--- config.mk ---
export PLATFORM = ihp-sg13g2
export DESIGN_NAME = sat_addsub_seq
export DESIGN_NICKNAME = d
export VERILOG_FILES = /design/src/rtl/sat_addsub_seq.sv
export SDC_FILE = /design/constraint.sdc
export NUM_CORES = 1
export LEC_CHECK = 0
export ABC_CLOCK_PERIOD_IN_PS = 1550
export BUFFER_PORTS_ARGS = -buffer_cell sg13g2_buf_2
export CAP_MARGIN = 0
export CELL_PAD_IN_SITES_DETAIL_PLACEMENT = 1
export CELL_PAD_IN_SITES_GLOBAL_PLACEMENT = 1
export CORE_MARGIN = 25
export CORE_UTILIZATION = 47
export CTS_CLUSTER_SIZE = 4
export DETAILED_ROUTE_END_ITERATION = 8
export PLACE_DENSITY = 0.85
export SETUP_SLACK_MARGIN = 0.15
export SLEW_MARGIN = 20
export SYNTH_ARGS = -nofsm -noshare
export SYNTH_HDL_FRONTEND = slang
export SYNTH_SLANG_ARGS = --single-unit
--- constraint.sdc ---
create_clock -name clk -period 1.55 [get_ports clk]
set_clock_uncertainty 0.2 [all_clocks]
set_input_delay 0.0775 -clock clk [delete_from_list [all_inputs] [get_ports clk]]
set_output_delay 0.0775 -clock clk [all_outputs]
set_load 0.01 [all_outputs]
--- src/rtl/sat_addsub_seq.sv ---
// ----------------------------------------------------------------------------
// sat_addsub_seq
//
// Multi-cycle saturating adder/subtractor. Operands are summed CHUNK bits per
// cycle, then a single saturation cycle clamps the full word (ops 00/01) or
// each LANE-bit lane independently (ops 10/11) to its signed range.
//
// Optional feature macro: SAT_ADDSUB_STICKY_EN
//   When defined, adds clr_sticky / ovf_sticky, a sticky overflow indicator
//   that sets on any done with an overflow (full or any lane).
//
// Ports:
//   clk        in   rising-edge clock
//   rst_n      in   asynchronous active-low reset
//   start      in   operation request, sampled only while idle
//   a, b       in   WIDTH-bit two's complement operands
//   op         in   00 add, 01 sub, 10 packed add, 11 packed sub
//   busy       out  high while an operation is in flight
//   done       out  one-cycle pulse, result/flags valid from this cycle
//   result     out  saturated result, held until the next done
//   N, Z, V    out  negative / zero / raw overflow, full-width ops only
//   clr_sticky in   (optional) clear the sticky overflow bit
//   ovf_sticky out  (optional) sticky overflow bit
// ----------------------------------------------------------------------------
module sat_addsub_seq #(
    parameter int WIDTH = 16,
    parameter int CHUNK = 4,
    parameter int LANE  = 4
) (
    input  logic             clk,
    input  logic             rst_n,
    input  logic             start,
    input  logic [WIDTH-1:0] a,
    input  logic [WIDTH-1:0] b,
    input  logic [1:0]       op,
    output logic             busy,
    output logic             done,
    output logic [WIDTH-1:0] result,
    output logic             N,
    output logic             Z,
    output logic             V
`ifdef SAT_ADDSUB_STICKY_EN
    ,
    input  logic             clr_sticky,
    output logic             ovf_sticky
`endif
);

    localparam int K   = WIDTH / CHUNK;   // RUN cycles per operation
    localparam int CPL = LANE / CHUNK;    // chunks per lane
    localparam int NL  = WIDTH / LANE;    // lanes per word
    localparam int IW  = (K > 1) ? $clog2(K) : 1;

    typedef enum logic [1:0] {S_IDLE, S_RUN, S_SAT} state_t;

    state_t           r_state;
    state_t           w_state_next;

    logic [WIDTH-1:0] r_a;
    logic [WIDTH-1:0] r_b;        // already inverted for subtraction
    logic [WIDTH-1:0] r_sum;
    logic             r_sub;
    logic             r_packed;
    logic             r_carry;
    logic [IW-1:0]    r_idx;
    logic [WIDTH-1:0] r_result;
    logic             r_n;
    logic             r_z;
    logic             r_v;
    logic             r_done;

    logic [K-1:0]     w_lane_start;
    logic [CHUNK-1:0] w_a_ch;
    logic [CHUNK-1:0] w_b_ch;
    logic             w_cin;
    logic [CHUNK:0]   w_chunk_sum;
    logic [NL-1:0]    w_lane_ovf;
    logic [WIDTH-1:0] w_lane_res;
    logic             w_full_ovf;
    logic [WIDTH-1:0] w_full_res;
    logic [WIDTH-1:0] w_sat_result;
    logic             w_any_ovf;

    // Marks chunks that begin a lane; in packed ops the carry chain is cut
    // there and reloaded with the subtract "+1" so lanes stay independent.
    generate
        for (genvar gi = 0; gi < K; gi++) begin : g_lane_start
            assign w_lane_start[gi] = ((gi % CPL) == 0);
        end
    endgenerate

    assign w_a_ch      = r_a[r_idx*CHUNK +: CHUNK];
    assign w_b_ch      = r_b[r_idx*CHUNK +: CHUNK];
    assign w_cin       = (r_packed && w_lane_start[r_idx]) ? r_sub : r_carry;
    assign w_chunk_sum = {1'b0, w_a_ch} + {1'b0, w_b_ch} + {{CHUNK{1'b0}}, w_cin};

    // Per-lane overflow and clamp: operands agree in sign but the sum does not.
    generate
        for (genvar gi = 0; gi < NL; gi++) begin : g_lane_sat
            localparam int MSB = gi*LANE + LANE - 1;
            assign w_lane_ovf[gi] = (r_a[MSB] == r_b[MSB]) && (r_sum[MSB] != r_a[MSB]);
            assign w_lane_res[gi*LANE +: LANE] = w_lane_ovf[gi]
                ? {r_a[MSB], {(LANE-1){~r_a[MSB]}}}
                : r_sum[gi*LANE +: LANE];
        end
    endgenerate

    assign w_full_ovf   = (r_a[WIDTH-1] == r_b[WIDTH-1]) && (r_sum[WIDTH-1] != r_a[WIDTH-1]);
    assign w_full_res   = w_full_ovf ? {r_a[WIDTH-1], {(WIDTH-1){~r_a[WIDTH-1]}}} : r_sum;
    assign w_sat_result = r_packed ? w_lane_res : w_full_res;
    assign w_any_ovf    = r_packed ? (|w_lane_ovf) : w_full_ovf;

    // FSM: state register
    always_ff @(posedge clk or negedge rst_n) begin
        if (!rst_n) begin
            r_state <= S_IDLE;
        end else begin
            r_state <= w_state_next;
        end
    end

    // FSM: next state
    always_comb begin
        w_state_next = r_state;
        case (r_state)
            S_IDLE:  if (start) w_state_next = S_RUN;
            S_RUN:   if (r_idx == IW'(K-1)) w_state_next = S_SAT;
            S_SAT:   w_state_next = S_IDLE;
            default: w_state_next = S_IDLE;
        endcase
    end

    // FSM: outputs
    always_comb begin
        busy   = (r_state != S_IDLE);
        done   = r_done;
        result = r_result;
        N      = r_n;
        Z      = r_z;
        V      = r_v;
    end

    // Datapath
    always_ff @(posedge clk or negedge rst_n) begin
        if (!rst_n) begin
            r_a      <= '0;
            r_b      <= '0;
            r_sum    <= '0;
            r_sub    <= 1'b0;
            r_packed <= 1'b0;
            r_carry  <= 1'b0;
            r_idx    <= '0;
            r_result <= '0;
            r_n      <= 1'b0;
            r_z      <= 1'b0;
            r_v      <= 1'b0;
            r_done   <= 1'b0;
        end else begin
            r_done <= (r_state == S_SAT);
            case (r_state)
                S_IDLE: begin
                    if (start) begin
                        r_a      <= a;
                        r_b      <= b ^ {WIDTH{op[0]}};
                        r_sub    <= op[0];
                        r_packed <= op[1];
                        r_carry  <= op[0];
                        r_idx    <= '0;
                    end
                end
                S_RUN: begin
                    r_sum[r_idx*CHUNK +: CHUNK] <= w_chunk_sum[CHUNK-1:0];
                    r_carry <= w_chunk_sum[CHUNK];
                    r_idx   <= r_idx + 1'b1;
                end
                S_SAT: begin
                    r_result <= w_sat_result;
                    if (!r_packed) begin
                        r_n <= w_sat_result[WIDTH-1];
                        r_z <= (w_sat_result == '0);
                        r_v <= w_full_ovf;
                    end
                end
                default: ;
            endcase
        end
    end

`ifdef SAT_ADDSUB_STICKY_EN
    // Set has priority over clear when both occur in the same cycle.
    always_ff @(posedge clk or negedge rst_n) begin
        if (!rst_n) begin
            ovf_sticky <= 1'b0;
        end else if (r_state == S_SAT && w_any_ovf) begin
            ovf_sticky <= 1'b1;
        end else if (clr_sticky) begin
            ovf_sticky <= 1'b0;
        end
    end
`else
    logic w_unused;
    assign w_unused = w_any_ovf;
`endif

endmodule

======== Yosys cells after proc, flatten, opt, wreduce, memory -nomap -nowiden ========
Index checks and enable logic that the tools add are counted.
word-level totals
  register bits after elaboration ......... 75
  bits in latches ......................... 0
  RAM bits ................................ 0
  ROM bits ................................ 0
  output and inout bits ................... 21
  word-level logic and storage cells ...... 71
  memories kept ........................... 0
cells by class
  add/sub/neg operators ................... 4
  multipliers ............................. 0
  div/mod/pow operators ................... 0
  order comparisons ....................... 1
  equal/unequal tests ..................... 13
  shift operators ......................... 4
  multiplexer cells ....................... 17
  bitwise operators ....................... 6
  reduce and logical (&&, ||, !) cells .... 13
operators by type and width
  operator                 number
  $neg 4->34               1
  $shift 4x34->16 const A  1
  $shiftx 4x34->16         1
  $mux 16                  2
  $shiftx 16x5->4          2
  $bwmux 16                1
  $logic_not 16->1         1
  $mux 4                   4
  $xor 16x16->16           1
  $pmux 2 s2               2
  $reduce_and 2->1         4
  $mux 2                   3
  $add 4x4->5              1
  $add 5x1->5              1
  $logic_and 1x1->1        5
  $not 1->1                5
  $eq 1x1->1               4
  $eq 2x2->1 const B       2
  $ne 1x1->1               4
  $ne 2x2->1 const B       2
  $reduce_bool 2->1        2
  $lt 2x3->1 const B       1
  $mux 1                   3
  $add 2x1->2 const B      1
  4 further kinds          4

======== Depth between registers and ports, before layout ========
Gate-level depths: netlist of the first run.
  depth after elaboration ................. 7
  gate-level depth with buffers ........... 7
  gate-level depth less buffers ........... 6

======== Worst setup path after synthesis of the first run ========
No wires, ideal clock.
  path kind ............................... register to register
  from .................................... register r_idx[0]
  to ...................................... register r_carry
  arrival ................................. 1.096 ns
  required time ........................... 1.222 ns
  slack ................................... 0.127 ns
  cell stages (with the launch flop) ...... 8
  cells stage by stage .................... dfrbpq_1 buf_16 mux4_1 o21ai_1 a21oi_2 a21oi_2 or4_1 nand3_1
between the ends
  word-level cells in the longest chain between the ends .. 6
ends and longest elaborated chain
  item                                                                 RTL line  RTL
  from (decl)                                                          65        logic [IW-1:0] r_idx;
  from (signal assigned)                                               174       r_idx <= r_idx + 1'b1;
  parallel branches: the longest is 4 deep, another holds $add 4x4->5  --
  $add 5x1->5 (*)                                                      95        assign w_chunk_sum = {1'b0, w_a_ch} + {1'b0, w_b_ch} + {{CHUNK{1'b0}}, w_cin};
  $pmux 1 s2 (*)                                                       160       case (r_state)
  to (signal assigned)                                                 167       r_carry <= op[0];
  to (signal assigned)                                                 173       r_carry <= w_chunk_sum[CHUNK];
  to (decl)                                                            64        logic r_carry;
Every way passes the cells marked *. The select of a mux whose other input is x is not followed.
A chain may end at the register's enable or synchronous reset.

======== Worst setup path in the final report of the first run ========
  from .................................... register r_idx[0]
  to ...................................... register r_sum[11]
between the ends
  word-level cells in the longest chain between the ends .. 7
ends and longest elaborated chain
  item                                                                 RTL line  RTL
  parallel branches: the longest is 6 deep, another holds $add 4x4->5  --
  $bwmux 16 (*)                                                        172       r_sum[r_idx*CHUNK +: CHUNK] <= w_chunk_sum[CHUNK-1:0];
  to (signal, indexed assignment)                                      172
  to (decl)                                                            61        logic [WIDTH-1:0] r_sum;
Marks and branches as above.

==> results.json, run 1 <==
{
  "status": "finished, violations left",
  "violations": "fanout limit, setup timing",
  "p_leak_nw": 341,
  "nets": 561,
  "required_ns": 1.55,
  "dr.pass1.iters": 4,
  "syn_inst": 355,
  "antennaDiodeCount": 0,
  "p_sw_share_pct": 31.0,
  "fmax_mhz": 635,
  "fanout_violations": 1,
  "drv_slew": 0,
  "ys_top_cells_by_area": "dfrbpq_1 (53%), mux2_1 (9.2%), o21ai_1 (6.4%)",
  "hold_path_depth": 2,
  "ys_ff_latch": 75,
  "routed_wl_um": 16800,
  "rsz0062_at_grt": "true",
  "fin_setup_tns_ns": -0.0836,
  "postPlaceCellArea_um2": 7650,
  "dp_slack_ns": -0.0549,
  "die_h_um": 171,
  "portBuffers": 57,
  "antenna_found_initial": 0,
  "drtAntennaViolNets": 0,
  "ir_worst_vdd_mv": 15.9,
  "dp_hpwl_um": 10900,
  "clk_latency_ns": 0.33,
  "drc_errors": 0,
  "stdcell_count": 527,
  "arrival_ns": 1.58,
  "synth_most_common_cell": "dfrbpq_1",
  "r2r_cells": 6,
  "initial_core_util_pct": 49.0,
  "utilization_pct": 63.2,
  "period_needed_ns": 1.57,
  "num_tap_cells": 0,
  "power_switching_mw": 2.94,
  "vias": 3424,
  "r2r-end": "r_sum[11]",
  "synth_common_cells": "dfrbpq_1 (75), o21ai_1 (49), nand2_1 (39)",
  "die_area_um2": 29300,
  "setup_viol": 8,
  "power_per_cell_area_nw_per_um2": 1060,
  "drt_iter0_markers": 265,
  "cts_sinks": 75,
  "fin_ws_ns": -0.0245,
  "grt_pass1_wl_um": 25900,
  "cts_inserted_buffers": 17,
  "path_clk_slew_ns": 0.04,
  "grt_use_total_pct": 8.00,
  "grt_max_degree": 17,
  "slew-limit-headroom_pct": 88.4,
  "avgSynthCellArea_um2": 19.5,
  "area_growth_pct": 29.1,
  "power_frac_seq_pct": 46.4,
  "synth_top_area_share_pct": 53.1,
  "cp-end-kind": "flop",
  "cell_internal_pwr_mw": 6.53,
  "placed_cells": 448,
  "worst_hold_slack_ns": 0.0826,
  "rrSetupSlack_ns": -0.02,
  "critPathMaxFanout": 6,
  "viasPerCell": 6.50,
  "grt_pass1_vias": 3562,
  "pwr-share-comb_pct": 39.5,
  "start_kind": "flop",
  "num_rows": 31,
  "netlist_area_um2": 6910,
  "h-tree-depth": 4,
  "io_pins": 58,
  "core_um2": 14100,
  "hold_start": "result[2]",
  "overflow": 0,
  "clk_path_buf_depth": 2,
  "tightest_slew_ns": 0.291,
  "post-route-cell-area_um2": 8930,
  "yosys.area.top_type": "dfrbpq_1",
  "post-route-period-util_pct": 102,
  "gp_congestion": 0.513,
  "clkPwrFrac_pct": 14.2,
  "finalPower_mw": 9.48,
  "hold_violations": 0,
  "synth_cell_types": 30,
  "ys_warn_count": 1,
  "timing.rr.start": "r_idx[0]",
  "hold_class": "reg -> reg",
  "synth_ff_type": "dfrbpq_1",
  "ys_seq_area_share_pct": 53.1,
  "maxCapViolations": 0,
  "worst-setup-path-type": "reg -> reg",
  "die_w_um": 171,
  "cts_tree": "done",
  "syn-num-nets": 392,
  "whs_endpoint": "result[2]",
  "cts-root-buf": "buf_4",
  "drive_gt1_share_pct": 19.9,
  "wire_per_inst_um": 31.8
}
## how the worst max path moves through the flow
stage / startpoint / end / slack [ns] / depth (start not counted)
2_1_floorplan: r_idx[0] / r_sum[11] / 0.16 / 7
3_3_place_gp: r_idx[0] / r_sum[3] / 0.01 / 6
3_5_place_dp: r_idx[0] / r_sum[3] / -0.05 / 6
4_1_cts: r_idx[0] / r_sum[15] / 0.009 / 7
5_1_grt: r_idx[0] / r_sum[11] / -0.13 / 6
6_report: r_idx[0] / r_sum[11] / -0.02 / 6
## cell type report
cell class	instances	area [um2]
Clock inverter	5	27.2
Multi-Input combinational cell	249	3010
Timing Repair Buffer	167	1740
Clock buffer	17	392
Fill cell	861	5190
Inverter	14	78.0
Sequential cell	75	3680
## routing by layer
metal   wire, um  GRT usage (%)
Metal4       993          0.466
Metal5        17              0
Metal3      6530           11.0
Metal2      9210           21.8
## sequential cells by signal, indices dropped and copies added (netlist names)
signal	flops
r_a	16
r_b	16
r_sum	16
result	16
r_idx	2
r_state	2
N	1
V	1
Z	1
done	1
r_carry	1
r_packed	1
r_sub	1
## cells in the final DEF (no fill, tap or decap), types with 3 or more instances in the layout
cell type	n
xnor2_1	20
buf_8	18
a21oi_1	12
nand2_2	4
a22oi_1	8
mux2_1	35
a21o_1	3
nor2_2	3
mux4_1	8
nor2_1	13
buf_4	3
nand2b_1	7
and2_1	5
dfrbpq_1	73
buf_1	57
buf_2	66
inv_1	18
dlygate4sd3_1	40
nand3b_1	4
nand4_1	4
nand2_1	35
nor2b_1	5
xor2_1	3
or3_1	3
or4_1	7
nand3_1	10
o21ai_1	49
## kinds of logic after synthesis
| logic type | Yosys count | share of synthesized area (%) |
|---|---|---|
| buffers and inverters | 31 | 4.01 |
| and+or+nand+nor | 108 | 13.9 |
| xor gates and xnor gates | 23 | 4.83 |
| DFF | 75 | 53.1 |
| muxes | 44 | 13.9 |
| AOI/OAI and AO/OA | 74 | 10.2 |
## worst max-delay path: stages (launching register included)
cell and delay, ns:
dfrbpq_2 0.26, mux4_1 0.31, a22oi_1 0.14, a21oi_2 0.13, a21oi_2 0.17, or4_1 0.14
nand3_1 0.09
## what timing repair did
item                                    CTS  global route
hold endpoints to repair                 52             0
setup buffers                            12             5
endpoints found under the setup margin   18            44
gates resized for setup                   7            13
pin swaps                                14             8
hold buffers                             40             0
## power by group through the flow
stage                     combinational (mW)  clock [mW]  sequential [mW]
after floorplan                         2.35           0             4.24
after global placement                  3.03           0             4.37
after detailed placement                3.16           0             4.41
after CTS                               3.46        1.34             4.39
after global routing                    4.11        1.45             4.48
final                                   3.74        1.34             4.39
(Power assumes the default switching activity.)
==> inputs of run 2 (changes only) <==
ABC_AREA = 1   (was default)
CORE_UTILIZATION = 45   (was 47)
PLACE_DENSITY = 0.84   (was 0.85)
==> run 2 against run 1 <==
Net effect: the run still ends with fanout limit, setup timing unresolved; largest power group is now combinational cells; total power increased by 5.9%; utilization grew 0.20 points; non-clock buffer count increased by 40; clock-buffer cell count rose by 10; register-to-register slack lost 0.18 ns; area after synthesis shrank 2.3%; critical path type unchanged; global-route usage is 0.22 points higher; cell count up 22%; combinational power increased by 16%.
==> results.json, run 2 <==
{
  "status": "finished, violations left",
  "violations": "fanout limit, setup timing",
  "synth_common_cells": "dfrbpq_1 (75), nor2_1 (67), a21oi_1 (51)",
  "wire_per_inst_um": 28.0,
  "fmax_mhz": 571,
  "synth_most_common_cell": "dfrbpq_1",
  "path_clk_slew_ns": 0.04,
  "r2r-end": "r_sum[2]",
  "max_stage_delay_ns": 0.24,
  "final_cell_mix": "buf_1 (95), dfrbpq_1 (72), buf_2 (72)",
  "synth_top_area_share_pct": 54.4,
  "tightest_slew_ns": 0.338,
  "power_per_cell_area_nw_per_um2": 1070,
  "antennaDiodeCount": 0,
  "h-tree-depth": 4,
  "die_w_um": 173,
  "slew-limit-headroom_pct": 86.5,
  "drv_slew": 0,
  "synth_xor_area_share_pct": 4.73,
  "cp-end-kind": "flop",
  "io_pins": 58,
  "cts_inserted_buffers": 17,
  "drt_iter0_markers": 198,
  "top_layer_used": "Metal5",
  "setup_viol": 10,
  "slowest_stage": "dfrbpq_2",
  "core_um2": 14700,
  "ys_ff_latch": 75,
  "metal3_length_um": 6540,
  "start_kind": "flop",
  "netlist_area_um2": 6750,
  "cts-root-buf": "buf_4",
  "hold_path_depth": 2,
  "ir_worst_vdd_mv": 9.92,
  "required_ns": 1.56,
  "antenna_found_initial": 0,
  "wl_metal4_um": 755,
  "hold_start": "r_carry",
  "crit_chain": "buf_8 > nand2_1 > o21ai_1 > nor2_1 > xnor2_1 > o21ai_1 > buf_1 > xor2_1 > buf_2 > nand3_1 > o21ai_1",
  "avgSynthCellArea_um2": 16.3,
  "synth_comb_area_leader": "simple AND/OR/NAND/NOR gates",
  "area_growth_pct": 38.5,
  "grt_pass1_vias": 3834,
  "critPathMaxFanout": 6,
  "vias": 3701,
  "hold_violations": 0,
  "synth_cell_types": 26,
  "synth_mux_area_share_pct": 4.30,
  "whs_endpoint": "r_carry",
  "clk_path_buf_depth": 2,
  "rsz0062_at_grt": "true",
  "arrival_ns": 1.76,
  "finalPower_mw": 10.0,
  "rrSetupSlack_ns": -0.20,
  "fanout_violations": 1,
  "cts_sinks": 75,
  "drc_errors": 0,
  "fin_ws_ns": -0.201,
  "synth_ff_type": "dfrbpq_1",
  "drtAntennaViolNets": 0,
  "period_needed_ns": 1.75,
  "worst-setup-path-type": "reg -> reg",
  "worst_hold_slack_ns": 0.0939,
  "cts_tree": "done",
  "overflow": 0,
  "grt_max_degree": 17,
  "portBuffers": 57,
  "clk_latency_ns": 0.34,
  "wl_metal2_um": 10600,
  "grt_pass1_wl_um": 27100,
  "synth-simple-area-share_pct": 17.3,
  "drive_gt1_share_pct": 21.7,
  "maxCapViolations": 0,
  "die_area_um2": 29800,
  "die_h_um": 173,
  "post-route-period-util_pct": 113,
  "dr.pass1.iters": 4,
  "initial_core_util_pct": 45.8,
  "num_tap_cells": 0,
  "nFillCells": 977,
  "routed_wl_um": 17900,
  "ys_warn_count": 1,
  "ys_seq_area_share_pct": 54.4,
  "final_common_cell": "buf_1",
  "nets": 665,
  "syn-num-nets": 452,
  "yosys.area.top_type": "dfrbpq_1",
  "synth-compound-area-share_pct": 13.7,
  "viasPerCell": 5.77,
  "num_rows": 32,
  "hold_class": "reg -> reg",
  "ys_top_cells_by_area": "dfrbpq_1 (54%), nor2_1 (7.2%), a21oi_1 (6.9%)",
  "r2r_cells": 11,
  "gp_congestion": 0.489,
  "grt_use_total_pct": 8.21,
  "p_leak_nw": 333,
  "dp_hpwl_um": 11400,
  "utilization_pct": 63.4,
  "syn_inst": 415,
  "crit_top_cell": "o21ai_1",
  "timing.rr.start": "r_idx[0]"
}
-- run 2: per-stage QoR --
step / instances / instance area, um2 / TNS, ns / setup slack [ns]
after floorplan: 415 / 6760 / 0 / 0.103
after global routing: 641 / 9350 / -2.41 / -0.269
after CTS: 628 / 9150 / -0.00718 / -0.00434
final: 641 / 9350 / -1.47 / -0.201
after global placement: 530 / 7690 / 0 / 0.0307
after detailed placement: 530 / 7690 / -0.473 / -0.110
-- run 2: worst max path at each step --
stage	from	to	slack [ns]
global route	r_idx[0]	r_sum[2]	-0.27
CTS	r_idx[1]	r_sum[11]	-0.004
floorplan	r_idx[1]	r_sum[2]	0.10
global placement	r_idx[0]	r_sum[2]	0.03
finish	r_idx[0]	r_sum[2]	-0.20
detailed placement	r_idx[0]	r_sum[14]	-0.11
-- run 2: cell type report --
class / count / area, um2 / area share (%)
clock buffer: 27 / 464 / 4.97
clock inverter: 5 / 27.2 / 0.291
timing repair buffer: 207 / 2130 / 22.8
sequential: 75 / 3680 / 39.3
inverter: 41 / 241 / 2.58
multi-input combinational: 286 / 2810 / 30.0
-- run 2: kinds of logic after synthesis --
logic type	count (synthesis)
simple gates	149
xor+xnor	22
buf+inv	54
mux	16
compound gates	99
flops	75
-- run 2: critical path, delay by kind of cell, from the launching register on --
family / cells / cell delay (ns)
AOI/OAI and AO/OA: 3 / 0.33
xor gates and xnor gates: 2 / 0.25
and+or+nand+nor: 3 / 0.26
DFF: 1 / 0.24
buffers and inverters: 3 / 0.34
-- run 2: what timing repair did --
action                                  CTS  global route
setup buffers                            25            13
hold buffers                             41             0
endpoints found under the hold margin    45             0
pin swaps                                15            17
endpoints found under the setup margin   18            34
resized for setup                        25            21
-- run 2: per-layer routing --
layer / vias up / track usage (%)
Metal1: 1869 / -
Metal2: 1727 / 23.2
Metal3: 103 / 10.9
Metal4: 2 / 0.200
Metal5: - / 0
-- run 2: report_power, final --
group,internal [mW],switching (mW)
clock,0.860,0.561
sequential,3.88,0.418
combinational,1.89,2.43
total,6.63,3.41
==> inputs of run 3 (changes only) <==
GPL_TIMING_DRIVEN = 0   (was default)
RECOVER_POWER = 50   (was default)
==> run 3 against run 2 <==
Net effect: the run still ends with fanout limit, setup timing unresolved; maximum frequency is 5.9% lower; total power rose by 3.2%; sequential share of layout area shrank 0.055 points; utilization up 0.25 points; critical path type unchanged; critical endpoint is now r_sum[14]; largest cell class unchanged; largest power group unchanged.
==> results.json, run 3 (synthesis gave the netlist of run 2 again) <==
{
  "status": "finished, violations left",
  "violations": "fanout limit, setup timing",
  "path_buf_inv": 4,
  "setup_viol": 31,
  "hold_violations": 0,
  "post-route-period-util_pct": 120,
  "num_rows": 32,
  "crit_top_cell": "o21ai_1",
  "area_growth_pct": 39.0,
  "portBuffers": 56,
  "cell_internal_pwr_mw": 6.75,
  "critPathMaxFanout": 5,
  "stdcell_count": 619,
  "viasPerCell": 6.18,
  "dp_hpwl_um": 11900,
  "nets": 643,
  "worst_hold_slack_ns": 0.0992,
  "fanout_violations": 1,
  "overflow": 0,
  "slew-limit-headroom_pct": 85.5,
  "die_h_um": 173,
  "clk_latency_ns": 0.34,
  "dr.pass1.iters": 4,
  "drc_errors": 0,
  "cts_sinks": 75,
  "r2r-end": "r_sum[14]",
  "grt_pass1_wl_um": 28200,
  "path_clk_slew_ns": 0.04,
  "worst-setup-path-type": "reg -> reg",
  "placed_cells": 500,
  "crit_chain": "buf_16 > buf_16 > nand2_2 > buf_1 > o21ai_1 > nor2_2 > xnor2_1 > o21ai_1 > xor2_1 > buf_2 > nand3_1 > o21ai_1",
  "hold_path_depth": 3,
  "core_um2": 14700,
  "maxCapViolations": 0,
  "power_switching_mw": 3.62,
  "critPathTopFamily": "buffers and inverters",
  "drtAntennaViolNets": 0,
  "vias": 3828,
  "routed_wl_um": 19300,
  "drv_slew": 0,
  "r2r_cells": 12,
  "cts_tree": "done",
  "cp-end-kind": "flop",
  "grt_pass1_vias": 3870,
  "fin_ws_ns": -0.310,
  "gp_congestion": 0.489,
  "start_kind": "flop",
  "max_stage_delay_ns": 0.21,
  "p_leak_nw": 338,
  "rsz0062_at_grt": "true",
  "hold_class": "in -> reg",
  "pwr-share-comb_pct": 44.8,
  "slowest_stage": "dfrbpq_2",
  "fmax_mhz": 538,
  "dp_slack_ns": -0.510,
  "drive_gt1_share_pct": 23.6,
  "finalPower_mw": 10.4,
  "antennaDiodeCount": 0,
  "h-tree-depth": 4,
  "whs_endpoint": "r_a[3]",
  "final_cell_mix": "buf_1 (89), dfrbpq_1 (67), nor2_1 (57)",
  "cts-root-buf": "buf_4",
  "utilization_pct": 63.7,
  "die_area_um2": 29800,
  "antenna_found_initial": 0,
  "clkPwrFrac_pct": 13.7,
  "rrSetupSlack_ns": -0.31,
  "grt_use_total_pct": 8.59,
  "required_ns": 1.56,
  "grt_max_degree": 17,
  "final_common_cell": "buf_1",
  "wire_per_inst_um": 31.2,
  "cts_inserted_buffers": 17,
  "clk_path_buf_depth": 2,
  "period_needed_ns": 1.86,
  "drt_iter0_markers": 279,
  "num_tap_cells": 0,
  "arrival_ns": 1.87,
  "hold_start": "a[3]",
  "power_frac_seq_pct": 41.5,
  "tightest_slew_ns": 0.365,
  "initial_core_util_pct": 45.8,
  "io_pins": 58,
  "die_w_um": 173,
  "p_sw_share_pct": 34.9,
  "ir_worst_vdd_mv": 15.2,
  "timing.rr.start": "r_idx[1]",
  "power_per_cell_area_nw_per_um2": 1100
}
[run 3: changes by cell type in the layout (fill, tap and decap cells not counted), moves of 6 or more]
cell / before / now
nand2_2: 12 / 18
buf_1: 95 / 89
buf_2: 72 / 50
nand2_1: 38 / 32
[run 3: power groups by stage]
| stage | Sequential [mW] | Clock, mW | Combinational, mW |
|---|---|---|---|
| floorplan | 4.19 | 0 | 2.07 |
| global placement | 4.24 | 0 | 2.89 |
| detailed placement | 4.27 | 0 | 3.12 |
| CTS | 4.27 | 1.41 | 4.01 |
| global route | 4.38 | 1.53 | 5.04 |
| finish | 4.30 | 1.42 | 4.65 |
[run 3: how the worst max path moves through the flow]
stage / startpoint / to / slack (ns) / cells after the start
2_1_floorplan: r_idx[1] / r_sum[2] / 0.10 / 10
3_3_place_gp: r_idx[1] / r_sum[14] / -0.16 / 10
3_5_place_dp: r_idx[1] / r_sum[2] / -0.51 / 13
4_1_cts: r_idx[1] / r_sum[2] / -0.14 / 13
5_1_grt: r_idx[1] / r_sum[15] / -0.39 / 13
6_report: r_idx[1] / r_sum[14] / -0.31 / 12
[run 3: cell type report]
class,count,area [um2]
Fill cell,958,5360
Buffer,13,156
Clock inverter,5,27.2
Timing Repair Buffer,172,1910
Clock buffer,27,464
Inverter,41,258
Multi-Input combinational cell,286,2890
Sequential cell,75,3690
[run 3: what timing repair did]
| item | 4_1_cts | 5_1_grt |
|---|---|---|
| hold buffers | 42 | 0 |
| setup endpoints to repair | 48 | 52 |
| hold endpoints to repair | 42 | 0 |
| resized for setup | 64 | 41 |
| pin swaps | 25 | 18 |
| setup buffers | 31 | 14 |
[run 3: metrics by stage]
stage	setup TNS, ns	area, um2
3_3_place_gp	-0.953	7270
5_1_grt	-6.32	9390
3_5_place_dp	-6.86	7480
4_1_cts	-0.926	9170
2_1_floorplan	0	6760
6_report	-3.94	9390
[run 3: per-layer routing]
metal	GRT usage [%]	up-vias	wire, um
Metal5	0	-	0
Metal4	0.691	2	1270
Metal3	11.2	161	6980
Metal2	24.0	1841	11000
Metal1	-	1824	-
[run 3: worst reg2reg max path, delay by kind of cell, from the launching register on]
family | cells | stage delay (ns)
xor gates and xnor gates | 2 | 0.30
buffers and inverters | 4 | 0.38
AOI/OAI and AO/OA | 3 | 0.38
DFF | 1 | 0.21
and+or+nand+nor | 3 | 0.27
